==> src/rtl/imem_loader.sv <==
// Boot-time instruction loader: clears IMEM, streams an image in from address 0,
// then holds the CPU in reset for RESET_HOLD cycles before releasing it.
module imem_loader #(
  parameter int                WIDTH      = 12,
  parameter int                IMEM_DEPTH = 256,
  parameter int                ADDR_WIDTH = $clog2(IMEM_DEPTH),
  parameter logic [WIDTH-1:0]  CLEAR_WORD = 12'h000,
  parameter int                RESET_HOLD = 4
) (
  input  logic                  clk,
  input  logic                  reset,
  input  logic                  s_valid,
  output logic                  s_ready,
  input  logic [WIDTH-1:0]      s_data,
  input  logic                  s_last,
  input  logic                  reload,
  output logic                  imem_we,
  output logic [ADDR_WIDTH-1:0] imem_waddr,
  output logic [WIDTH-1:0]      imem_wdata,
  output logic                  cpu_reset,
  output logic                  done,
  output logic                  error,
  output logic [ADDR_WIDTH:0]   word_count
);

  typedef enum logic [2:0] {
    ST_CLEAR,
    ST_LOAD,
    ST_HOLD,
    ST_RUN,
    ST_ERROR
  } state_t;

  localparam logic [ADDR_WIDTH-1:0] LAST_ADDR = ADDR_WIDTH'(IMEM_DEPTH - 1);
  localparam logic [7:0]            HOLD_LAST = 8'(RESET_HOLD - 1);

  state_t                state;
  logic [ADDR_WIDTH-1:0] addr_cnt;
  logic [7:0]            hold_cnt;

  assign s_ready = (state == ST_LOAD);

  always_ff @(posedge clk or posedge reset) begin
    if (reset) begin
      state      <= ST_CLEAR;
      addr_cnt   <= '0;
      hold_cnt   <= '0;
      cpu_reset  <= 1'b1;
      imem_we    <= 1'b0;
      imem_waddr <= '0;
      imem_wdata <= '0;
      done       <= 1'b0;
      error      <= 1'b0;
      word_count <= '0;
    end else begin
      imem_we <= 1'b0;
      case (state)
        ST_CLEAR: begin
          imem_we    <= 1'b1;
          imem_waddr <= addr_cnt;
          imem_wdata <= CLEAR_WORD;
          addr_cnt   <= addr_cnt + 1'b1;
          if (addr_cnt == LAST_ADDR) state <= ST_LOAD;
        end
        ST_LOAD: begin
          // s_ready is implied by being in this state, so s_valid alone is a handshake
          if (s_valid) begin
            imem_we    <= 1'b1;
            imem_waddr <= addr_cnt;
            imem_wdata <= s_data;
            addr_cnt   <= addr_cnt + 1'b1;
            word_count <= word_count + 1'b1;
            if (s_last) begin
              state    <= ST_HOLD;
              hold_cnt <= '0;
            end else if (addr_cnt == LAST_ADDR) begin
              state <= ST_ERROR;
              error <= 1'b1;
            end
          end
        end
        ST_HOLD: begin
          hold_cnt <= hold_cnt + 1'b1;
          if (hold_cnt == HOLD_LAST) begin
            state     <= ST_RUN;
            cpu_reset <= 1'b0;
            done      <= 1'b1;
          end
        end
        ST_RUN, ST_ERROR: begin
          if (reload) begin
            state      <= ST_CLEAR;
            cpu_reset  <= 1'b1;
            done       <= 1'b0;
            error      <= 1'b0;
            word_count <= '0;
            addr_cnt   <= '0;
          end
        end
        default: state <= ST_CLEAR;
      endcase
    end
  end

endmodule
==> config.mk <==
export PLATFORM = ihp-sg13g2
export DESIGN_NAME = imem_loader
export DESIGN_NICKNAME = d
export VERILOG_FILES = /design/src/rtl/imem_loader.sv
export SDC_FILE = /design/constraint.sdc
export NUM_CORES = 1
export LEC_CHECK = 0
export BUFFER_PORTS_ARGS = -buffer_cell sg13g2_buf_2
export CAP_MARGIN = 20
export CORE_MARGIN = 35
export CORE_UTILIZATION = 30
export CTS_CLUSTER_DIAMETER = 60
export CTS_CLUSTER_SIZE = 8
export DETAILED_ROUTE_END_ITERATION = 8
export SLEW_MARGIN = 25
export SYNTH_ARGS = -nofsm -noshare
export SYNTH_HDL_FRONTEND = slang
export SYNTH_SLANG_ARGS = --single-unit
==> constraint.sdc <==
create_clock -name clk -period 1.96 [get_ports clk]
set_input_delay 0.196 -clock clk [delete_from_list [all_inputs] [get_ports clk]]
set_output_delay 0.196 -clock clk [all_outputs]
set_load 0.005 [all_outputs]
[Yosys cells after proc, flatten, opt, wreduce, memory -nomap -nowiden]
Index checks and enable logic that the tools add are counted.
Cells by class
  reductions and logical operators: 14
  equal/unequal tests: 14
  multiplexer cells: 32
  add/subtract/negate cells: 3
Operators with widths (count)
  8-bit 2-to-1 mux: 5
  8-bit case mux with 2 select lines: 2
  12-bit case mux with 2 select lines: 1
  8-bit case mux with 3 select lines: 1
  3-bit 2-to-1 mux: 6
  9-bit 2-to-1 mux: 2
  9-bit case mux with 2 select lines: 1
  8-bit by 1-bit adder with 8-bit output (second input constant): 2
  12-bit 2-to-1 mux: 1
  3-bit case mux with 4 select lines: 1
  3-bit AND reduction: 4
  2-bit inequality test (second input constant): 5
  5-bit AND reduction: 2
  9-bit by 1-bit adder with 9-bit output (second input constant): 1
  8-bit by 2-bit equality test with 1-bit output (second input constant): 1
  8-bit equality test (second input constant): 1
  1-bit 2-to-1 mux: 8
  1-bit case mux with 2 select lines: 4
  2-bit nonzero test: 4
  3-bit by 2-bit equality test with 1-bit output (second input constant): 2
  2-bit by 1-bit inequality test with 1-bit output (second input constant): 2
  3-bit by 1-bit equality test with 1-bit output (second input constant): 1
  3-bit equality test (second input constant): 1
  3-bit logical NOT: 1
  4 further kinds: 4
Word-level totals
  register bits after elaboration: 52
  output and inout bits: 34
  word-level logic and storage cells: 73
  input bits: 17

[Logic depth before layout (Yosys ltp)]
Gate-level depths: netlist (run 1).
  depth after elaboration: 5
  mapped depth: 7
  depth with buffers taken out: 6

[Worst setup path after synthesis (run 1)]
Ideal clock, no wire load.
  kind: reg-to-reg
  start point: register state[1]
  end point: register imem_wdata[8]
  required time: 1841 ps
  clock period less this slack: 1060 ps
  setup time: 119 ps
  stages on the path, launching flop included: 8
  arrival: 942 ps
  setup slack: 900 ps
  buffers on the path: 2
  cell sequence: dfrbpq_1 buf_16 mux2_1 a22oi_1 nor2_2 buf_8 a22oi_1 inv_1
On the way
  word-level cells in the longest chain between the ends: 3
  elaborated cells between the ends (all ways): 6
  classes of those cells: eq/ne: 2; mux: 1; reduce/logical: 3
Ends and longest elaborated chain
  start: declaration: line 37  | state_t state;
  start signal: assignment: line 45  | state <= ST_CLEAR;
  start signal: assignment: line 63  | if (addr_cnt == LAST_ADDR) state <= ST_LOAD;
  start signal: assignment: line 74  | state <= ST_HOLD;
  3-bit by 1-bit equality test with 1-bit output or 3-bit logical NOT (tied branches): line 57  | case (state)
  2-bit inequality test (no source line) or 2-bit nonzero test (tied branches)
  2-bit AND reduction (no source line)
  end signal: assignment: line 70  | imem_wdata <= s_data;
  end: declaration: line 19  | output logic [WIDTH-1:0] imem_wdata,
Parallel ways exist; a longest one is shown, timed or not.
A chain may end at the register's enable or synchronous reset.

[Worst setup path after layout (run 1)]
  start point: register state[0]
  end point: register imem_wdata[4]
Same word-level chain as after synthesis.

==> metrics.csv, run 1 <==
stage;metric;value;unit
outcome;status;finished clean;
finish;multi_input_area;1690;um2
clock_network;cts_buffers;9;
sta;fmax;0.646;GHz
yosys;yosysWarnings;1;
floorplan;die_w;192;um
clock_network;cts.sinks;52;
power_and_ir_drop;leakage;593;nW
sta;rsz0062_at_grt;no;
placement;place.gp.congestion;0.539;
hold_path;hold_class;primary input to flop;
power_and_ir_drop;power_density;663;nW/um2
worst_setup_path;cp.arrival;1.67;ns
yosys;syn_avg_cell_area;17.8;um2
finish;regArea;2550;um2
finish;num_antenna_cells;0;
floorplan;design.core.area;14300;um2
clock_network;hold_buffers;0;
global_routing;grt_use_metal2;0.0696;
finish;nFillCells;929;
yosys;ys_types;30;
clock_network;cts_resized;0;
yosys;seq_area_frac_synth;0.567;
global_routing;grt_util_metal4;0;
global_routing;grt_pass1_vias;2054;
sta;drv_fanout;0;
clock_network;clockBufferDepth;2;
placement;io_buffers;50;
worst_setup_path;critical_path_class;flop to flop;
yosys;synth_area;4500;um2
floorplan;fp-row-count;31;
clock_network;cts_tree;done;
sta;hold_slack;0.112;ns
power_and_ir_drop;total_power;3.39;mW
job;drv_cap;0;
detailed_routing;wirelength;9010;um
placement;pre_cts_slack;0.441;ns
yosys;yosys.area.top_type;dfrbpq_1;
clock_network;clk_pin_slew_worst_paths;0.06;ns
clock_network;clock_latency;0.25;ns
detailed_routing;wl_per_cell;27.5;um
finish;nNetsFinal;343;
yosys;yosysTopAreaCellShare;0.567;
global_routing;grt_pass1_wl;13500;um
yosys;synthTopCellsByArea;dfrbpq_1 57%, o21ai_1 7.3%, mux2_1 3.6%, a22oi_1 3.6%, nand2_1 3.2%;
yosys;synthFlopType;dfrbpq_1;
finish;area_growth;13.7;%
worst_setup_path;cp_cell_sequence;buf_1, nor2b_1, a22oi_1, nor2_2, buf_1, a22oi_1, inv_1;
detailed_routing;drtPass1Iterations;4;
global_routing;antenna_found_initial;0;
clock_network;htreeDepth;3;
sta;slew_violations;0;
detailed_routing;initialDrtViolationCount;77;
global_routing;grt_max_degree;9;
worst_setup_path;end_kind;flop;
global_routing;top_usage_layer;Metal2;
worst_setup_path;cp_max_fo;8;
floorplan;tapCellCount;0;
sta;layout_setup_ws;0.412;ns
global_routing;use_metal3;0.0620;
worst_setup_path;slowest_delay;0.25;ns
clock_network;cts_setup_buffers;0;
sta;final_hold_viol_count;0;
sta;tns;0;ns
yosys;synth_fp_nets;269;
detailed_routing;post-route-drc-count;0;
yosys;synth_seq_cells;52;
floorplan;die_y;192;um
sta;slew_headroom;0.853;
power_and_ir_drop;peakVddDrop;13300;uV
floorplan;start_util;0.315;
detailed_routing;via_per_inst;6.06;
finish;drive_above_1_share;0.201;
global_routing;overflow;0;
worst_setup_path;crit_slowest_cell;a22oi_1;
worst_setup_path;crit_path_start_kind;flop;
finish;fin_util;0.358;
floorplan;pin_count;51;
floorplan;dieArea;37000;um2
yosys;synthCells;252;
detailed_routing;num_vias;1987;
detailed_routing;ant_nets;0;
sta;fin_crit_sh;0.790;
sta;fin_skew;0.0141;ns
sta;fin_crit;1.55;ns
sta;finalSetupViolations;0;
sta;worst_pin_slew;0.369;ns
global_routing;track_usage;0.0328;
worst_setup_path;cp.required;2.08;ns
placement;place_hpwl;7070;um
clock_network;root_buffer;buf_4;
[cells in the mapped netlist (2+ instances only)]
cell type  count
nor2b_1        3
dfrbpq_1      52
a21o_1         9
o21ai_1       36
nand2_1       20
nand2b_1       6
nand4_1        2
nand3_1       14
and4_1         3
a22oi_1       15
nor2_2         2
nor4_1         3
a21oi_1       11
nor2_1        17
mux2_1         9
inv_1         21
xor2_1         3
nor3_1         6
buf_8          2
and2_1         6
buf_2          3
[critical path, delay by kind of cell (launching register included)]
family,cells,cell delay (ns)
simple gates,2,0.39
compound gates,2,0.36
flops,1,0.24
buf+inv,3,0.43
[cells in the final DEF (no fill, tap or decap), drive strengths merged, types with 7 or more instances in the layout]
master / Yosys / layout
a21o: 9 / 9
a21oi: 11 / 11
a22oi: 15 / 15
buf: 7 / 79
dfrbpq: 52 / 52
inv: 22 / 26
mux2: 9 / 9
nand2: 21 / 21
nand2b: 7 / 7
nand3: 14 / 14
nor2: 19 / 19
nor3: 7 / 7
o21ai: 36 / 36
[routing by layer]
| metal | vias to the layer above | routed length, um |
|---|---|---|
| Metal1 | 1066 | - |
| Metal2 | 904 | 4330 |
| Metal3 | 17 | 4620 |
| Metal4 | 0 | 52 |
| Metal5 | - | 0 |
[state kept, by name, indices dropped and copies added, names as in the netlist]
signal      flops
imem_wdata     12
word_count      9
addr_cnt        8
hold_cnt        8
imem_waddr      8
state           3
cpu_reset       1
done            1
error           1
imem_we         1
[stage by stage]
step | instances | instance area [um2]
after CTS | 328 | 5110
final | 328 | 5110
after detailed placement | 315 | 4960
after floorplan | 252 | 4500
after global placement | 315 | 4960
after global routing | 328 | 5110
[path summary, 6_finish.rpt]
check / from / end / slack (ns) / cells past startpoint
min in group asynchronous: reset / imem_wdata[7] / 0.25 / 2
min: reload / state[1] / 0.11 / 2
max in group asynchronous: reset / done / 1.17 / 4
min reg2reg: imem_wdata[6] / imem_wdata[6] / 0.30 / 2
max reg2reg: state[0] / imem_wdata[4] / 0.41 / 7
max: state[0] / imem_wdata[4] / 0.41 / 7
[power by group]
| part | internal (mW) | switching, mW |
|---|---|---|
| registers | 1.90 | 0.179 |
| clock network | 0.176 | 0.234 |
| logic | 0.415 | 0.488 |
[area by class of cell]
| class | instances | share of cell area |
|---|---|---|
| Multi-Input combinational cell | 171 | 0.331 |
| Timing Repair Buffer | 70 | 0.117 |
| Inverter | 22 | 0.0238 |
| Clock buffer | 9 | 0.0256 |
| Clock inverter | 4 | 0.00426 |
| Sequential cell | 52 | 0.498 |
[cell families after synthesis]
logic type,count (synthesis),synth area share
xor gates and xnor gates,3,0.00969
buffers and inverters,29,0.0569
muxes,9,0.0363
AOI/OAI and AO/OA,71,0.156
and+or+nand+nor,88,0.174
DFF,52,0.567
Note: power is estimated with default switching activity, not from simulation.
==> run 2: changes to the inputs <==
==> constraint.sdc (replaced) <==
create_clock -name clk -period 1.4 [get_ports clk]
set_input_delay 0.14 -clock clk [delete_from_list [all_inputs] [get_ports clk]]
set_output_delay 0.14 -clock clk [all_outputs]
set_load 0.005 [all_outputs]
==> run 2 against run 1 <==
Net effect: global-route usage is essentially flat; utilization grew 0.32 points; first-iteration DRC count shrank 18%; power grew 40%; hold slack lost 0.037 ns; critical path type unchanged; largest power group unchanged; routed wire length is essentially flat; worst setup slack lost 0.29 ns.
==> metrics.csv, run 2 (synthesis gave the netlist of run 1 again) <==
stage;metric;value;unit
detailed_routing;post-route-drc-count;0;
worst_setup_path;crit_path_start_kind;flop;
sta;layout_setup_ws;0.121;ns
global_routing;grt_pass1_wl;13800;um
power_and_ir_drop;p_switching;1.25;mW
sta;slew_violations;0;
placement;place_area;4980;um2
sta;fin_crit_sh;0.914;
floorplan;die_w;192;um
sta;drv_fanout;0;
clock_network;cts_buffers;9;
power_and_ir_drop;switching_share;0.264;
floorplan;die_y;192;um
detailed_routing;wl_metal2;4360;um
sta;fin_crit;1.28;ns
detailed_routing;ant_nets;0;
floorplan;start_util;0.315;
placement;io_buffers;50;
global_routing;grt_pass1_vias;2126;
power_and_ir_drop;leakage;592;nW
sta;worst_pin_slew;0.300;ns
sta;fmax;0.782;GHz
placement;place.gp.congestion;0.541;
outcome;status;finished clean;
sta;fin_skew;0.0100;ns
power_and_ir_drop;total_power;4.76;mW
finish;area_growth;14.7;%
worst_setup_path;cp_cell_sequence;buf_1, nand3b_1, o21ai_1, nor2_2, buf_2, a22oi_1, inv_1;
finish;drive_above_1_share;0.213;
clock_network;clk_pin_slew_worst_paths;0.06;ns
clock_network;hold_buffers;0;
global_routing;overflow;0;
detailed_routing;routed-wl-metal3;4540;um
power_and_ir_drop;peakVddDrop;6990;uV
finish;nNetsFinal;348;
floorplan;tapCellCount;0;
worst_setup_path;crit_slowest_cell;dfrbpq_1;
worst_setup_path;crit_buf_inv;3;
finish;fin_util;0.361;
detailed_routing;highest_layer;Metal4;
worst_setup_path;end_kind;flop;
power_and_ir_drop;power_density;922;nW/um2
hold_path;hold_class;primary input to flop;
sta;hold_slack;0.0747;ns
detailed_routing;wirelength;9000;um
job;drv_cap;0;
detailed_routing;wl_per_cell;27.0;um
sta;slew_headroom;0.880;
worst_setup_path;critical_path_class;flop to flop;
floorplan;fp-row-count;31;
detailed_routing;drtPass1Iterations;4;
detailed_routing;dr_wl_metal4;100;um
finish;regMostFlops;imem_wdata;
placement;pre_cts_slack;0.110;ns
power_and_ir_drop;p_int;3.50;mW
worst_setup_path;cp_top_family;buffers and inverters;
finish;final_cells;333;
finish;finalInstanceArea;5160;um2
clock_network;cts_tree;done;
global_routing;track_usage;0.0333;
worst_setup_path;cp.arrival;1.40;ns
power_and_ir_drop;seqPwrFrac;0.614;
power_and_ir_drop;pwr-share-comb;0.268;
worst_setup_path;worst-r2r-cell-count;7;
global_routing;antenna_found_initial;0;
clock_network;clockBufferDepth;2;
placement;place_hpwl;7100;um
worst_setup_path;r2r-end;imem_wdata[3];
clock_network;clock_latency;0.24;ns
detailed_routing;initialDrtViolationCount;63;
sta;final_hold_viol_count;0;
floorplan;pin_count;51;
floorplan;dieArea;37000;um2
hold_path;min_from;reload;
power_and_ir_drop;clkPwrFrac;0.118;
sta;finalSetupViolations;0;
hold_path;hold_depth;2;
finish;num_antenna_cells;0;
clock_network;htreeDepth;3;
global_routing;grt_max_degree;9;
sta;tns;0;ns
detailed_routing;via_per_inst;6.07;
hold_path;worst_hold_path.endpoint;state[1];
clock_network;cts.sinks;52;
finish;largest_reg_flops;12;
sta;rsz0062_at_grt;no;
worst_setup_path;rr_startpoint;state[0];
finish;reg_top3;imem_wdata x12, word_count x9;
detailed_routing;num_vias;2021;
finish;most-common-layout-cells;55 x buf_2, 52 x dfrbpq_1, 36 x o21ai_1;
worst_setup_path;cp_max_fo;8;
worst_setup_path;cp.required;1.52;ns
worst_setup_path;slowest_delay;0.26;ns
worst_setup_path;rrSetupSlack;0.12;ns
clock_network;root_buffer;buf_4;
placement;placedCellCount;316;
finish;mostFrequentLayoutCell;buf_2;
floorplan;design.core.area;14300;um2
## run 2: changes by cell type in the layout (fill, tap and decap cells not counted)
cell,delta
buf_2,+5
## run 2: area by class of cell
type,count,area [um2]
clock inverters,4,21.8
flip-flops and latches,52,2550
repair buffers,75,644
multi-input cells,171,1690
clock buffers,9,131
inverters,22,122
fillers,927,9130
## run 2: what timing repair did
action | in CTS | in global routing
setup buffers | 0 | 4
gates resized for setup | 0 | 1
setup endpoints to repair | 0 | 6
## run 2: how the worst max path moves through the flow
stage / from / end / slack (ns) / cells past startpoint
6_report: state[0] / imem_wdata[3] / 0.12 / 7
5_1_grt: state[0] / imem_wdata[3] / 0.03 / 7
4_1_cts: state[0] / imem_wdata[5] / 0.08 / 7
3_5_place_dp: state[0] / imem_wdata[6] / 0.11 / 7
3_3_place_gp: state[0] / imem_wdata[5] / 0.19 / 7
2_1_floorplan: reset / addr_cnt[0] / 0.14 / 1
## run 2: layer usage
layer / vias up / GRT usage
Metal1: 1080 / -
Metal3: 20 / 0.0612
Metal4: 0 / 0
Metal5: - / 0
Metal2: 921 / 0.0727
## run 2: power by group through the flow
stage	Combinational (mW)	Clock, mW	Sequential (mW)
after floorplan	0.859	0	2.90
after global placement	1.27	0	2.95
after detailed placement	1.30	0	2.95
after CTS	1.30	0.580	2.92
after global routing	1.45	0.644	2.97
final	1.28	0.561	2.92
==> run 3: changes to the inputs <==
--- a/config.mk
+++ b/config.mk
@@ -12,6 +12,7 @@
 export CTS_CLUSTER_DIAMETER = 60
 export CTS_CLUSTER_SIZE = 8
 export DETAILED_ROUTE_END_ITERATION = 8
+export RECOVER_POWER = 50
 export SLEW_MARGIN = 25
 export SYNTH_ARGS = -nofsm -noshare
 export SYNTH_HDL_FRONTEND = slang
==> run 3 against run 2 <==
Net effect: critical endpoint is now imem_wdata[5]; clock skew is 0.0017 ns lower; power is 1.0% lower; non-clock buffer count stayed put; die area stayed put; via count is 0.69% lower.
==> metrics.csv, run 3 (synthesis gave the netlist of run 1 again) <==
stage;metric;value;unit
power_and_ir_drop;seqPwrFrac;0.619;
outcome;status;finished clean;
sta;drv_fanout;0;
clock_network;cts_tree;done;
global_routing;grt_pass1_vias;2126;
placement;place.gp.congestion;0.541;
floorplan;tapCellCount;0;
detailed_routing;routed-wl-metal3;4490;um
finish;num_antenna_cells;0;
sta;slew_headroom;0.888;
placement;place_hpwl;7100;um
floorplan;start_util;0.315;
sta;tns;0;ns
detailed_routing;post-route-drc-count;0;
power_and_ir_drop;power_density;919;nW/um2
job;drv_cap;0;
sta;worst_pin_slew;0.282;ns
worst_setup_path;critical_path_class;flop to flop;
finish;mostFrequentLayoutCell;dfrbpq_1;
hold_path;hold_class;primary input to flop;
clock_network;htreeDepth;3;
sta;slew_violations;0;
sta;final_hold_viol_count;0;
finish;regMostFlops;imem_wdata;
worst_setup_path;cp.arrival;1.39;ns
global_routing;antenna_found_initial;0;
finish;nFillCells;936;
detailed_routing;ant_nets;0;
detailed_routing;via_per_inst;6.03;
detailed_routing;wl_per_cell;26.9;um
placement;io_buffers;50;
worst_setup_path;end_kind;flop;
power_and_ir_drop;p_int;3.47;mW
finish;most-common-layout-cells;52 x dfrbpq_1, 41 x buf_1, 36 x o21ai_1;
clock_network;clock_latency;0.24;ns
floorplan;pin_count;51;
sta;fmax;0.784;GHz
sta;rsz0062_at_grt;no;
finish;area_growth;13.9;%
sta;fin_skew;0.00831;ns
floorplan;design.core.area;14300;um2
floorplan;die_w;192;um
placement;pre_cts_slack;0.110;ns
sta;fin_crit;1.28;ns
sta;layout_setup_ws;0.125;ns
worst_setup_path;slowest_delay;0.26;ns
worst_setup_path;crit_path_start_kind;flop;
clock_network;clk_pin_slew_worst_paths;0.05;ns
worst_setup_path;cp_top_family;buffers and inverters;
finish;nNetsFinal;348;
clock_network;clockBufferDepth;2;
clock_network;root_buffer;buf_4;
worst_setup_path;cp.required;1.52;ns
global_routing;grt_pass1_wl;13800;um
power_and_ir_drop;switching_share;0.264;
floorplan;fp-row-count;31;
global_routing;track_usage;0.0333;
detailed_routing;initialDrtViolationCount;61;
detailed_routing;num_vias;2007;
sta;finalSetupViolations;0;
worst_setup_path;crit_slowest_cell;dfrbpq_1;
floorplan;die_y;192;um
detailed_routing;drtPass1Iterations;4;
clock_network;cts.sinks;52;
clock_network;cts_buffers;9;
worst_setup_path;cp_max_fo;8;
finish;fin_util;0.358;
power_and_ir_drop;pwr-share-comb;0.263;
power_and_ir_drop;clkPwrFrac;0.118;
finish;reg_top3;imem_wdata x12, word_count x9;
global_routing;overflow;0;
worst_setup_path;cp_cell_sequence;buf_1, nand3b_1, o21ai_1, nor2_2, buf_2, a22oi_1, inv_1;
global_routing;grt_max_degree;9;
detailed_routing;dr_wl_metal4;125;um
worst_setup_path;crit_buf_inv;3;
power_and_ir_drop;leakage;591;nW
sta;hold_slack;0.0731;ns
finish;largest_reg_flops;12;
power_and_ir_drop;peakVddDrop;6980;uV
detailed_routing;wl_metal2;4330;um
finish;drive_above_1_share;0.150;
power_and_ir_drop;p_switching;1.24;mW
floorplan;dieArea;37000;um2
sta;fin_crit_sh;0.911;
detailed_routing;wirelength;8950;um
## run 3: changes by cell type in the layout (fill, tap and decap cells not counted)
| cell | change |
|---|---|
| buf_1 | +21 |
| buf_2 | -21 |
## run 3: path summary, 6_finish.rpt
check	from	endpoint	slack, ns	cells past startpoint
worst max-delay path	state[0]	imem_wdata[5]	0.12	7
worst min-delay path	reload	state[1]	0.07	2
worst max register to register	state[0]	imem_wdata[5]	0.12	7
worst min register to register	imem_waddr[0]	imem_waddr[0]	0.30	2
max in group asynchronous	reset	word_count[8]	0.64	4
min in group asynchronous	reset	hold_cnt[1]	0.20	2
## run 3: area by class of cell
type | instances | area (um2) | share of cell area
clock buffers | 9 | 131 | 0.0255
clock inverters | 4 | 21.8 | 0.00425
inverters | 22 | 122 | 0.0237
multi-input cells | 171 | 1690 | 0.331
flip-flops and latches | 52 | 2550 | 0.498
repair buffers | 75 | 606 | 0.118
## run 3: repair_timing
| item | 4_1_cts | 5_1_grt |
|---|---|---|
| setup endpoints to repair | 0 | 6 |
| setup buffers | 0 | 4 |
| gates resized for setup | 0 | 1 |
| hold buffers | 0 | 0 |
## run 3: worst reg2reg max path, stage delays in order, from the launching register on
cell and delay, ns:
dfrbpq_1 0.26, buf_1 0.17, nand3b_1 0.17, o21ai_1 0.13
nor2_2 0.14, buf_2 0.15, a22oi_1 0.11, inv_1 0.04
## run 3: through the flow
stage               instances  power [mW]  cell area, um2
finish                    333        4.71            5120
global route              333        5.02            5120
CTS                       329        4.80            5130
detailed placement        316        4.25            4980
global placement          316        4.21            4980
floorplan                 252        3.76            4500
## run 3: layer usage
layer,part of all wire,global-route usage
Metal2,0.48,0.0727
Metal3,0.50,0.0612
Metal4,0.014,0
Metal5,0,0
## run 3: power groups by stage
| stage | Clock (mW) | Sequential [mW] | Combinational, mW |
|---|---|---|---|
| after floorplan | 0 | 2.90 | 0.859 |
| after global placement | 0 | 2.95 | 1.27 |
| after detailed placement | 0 | 2.95 | 1.30 |
| after CTS | 0.580 | 2.92 | 1.30 |
| after global routing | 0.644 | 2.96 | 1.41 |
| final | 0.556 | 2.91 | 1.24 |
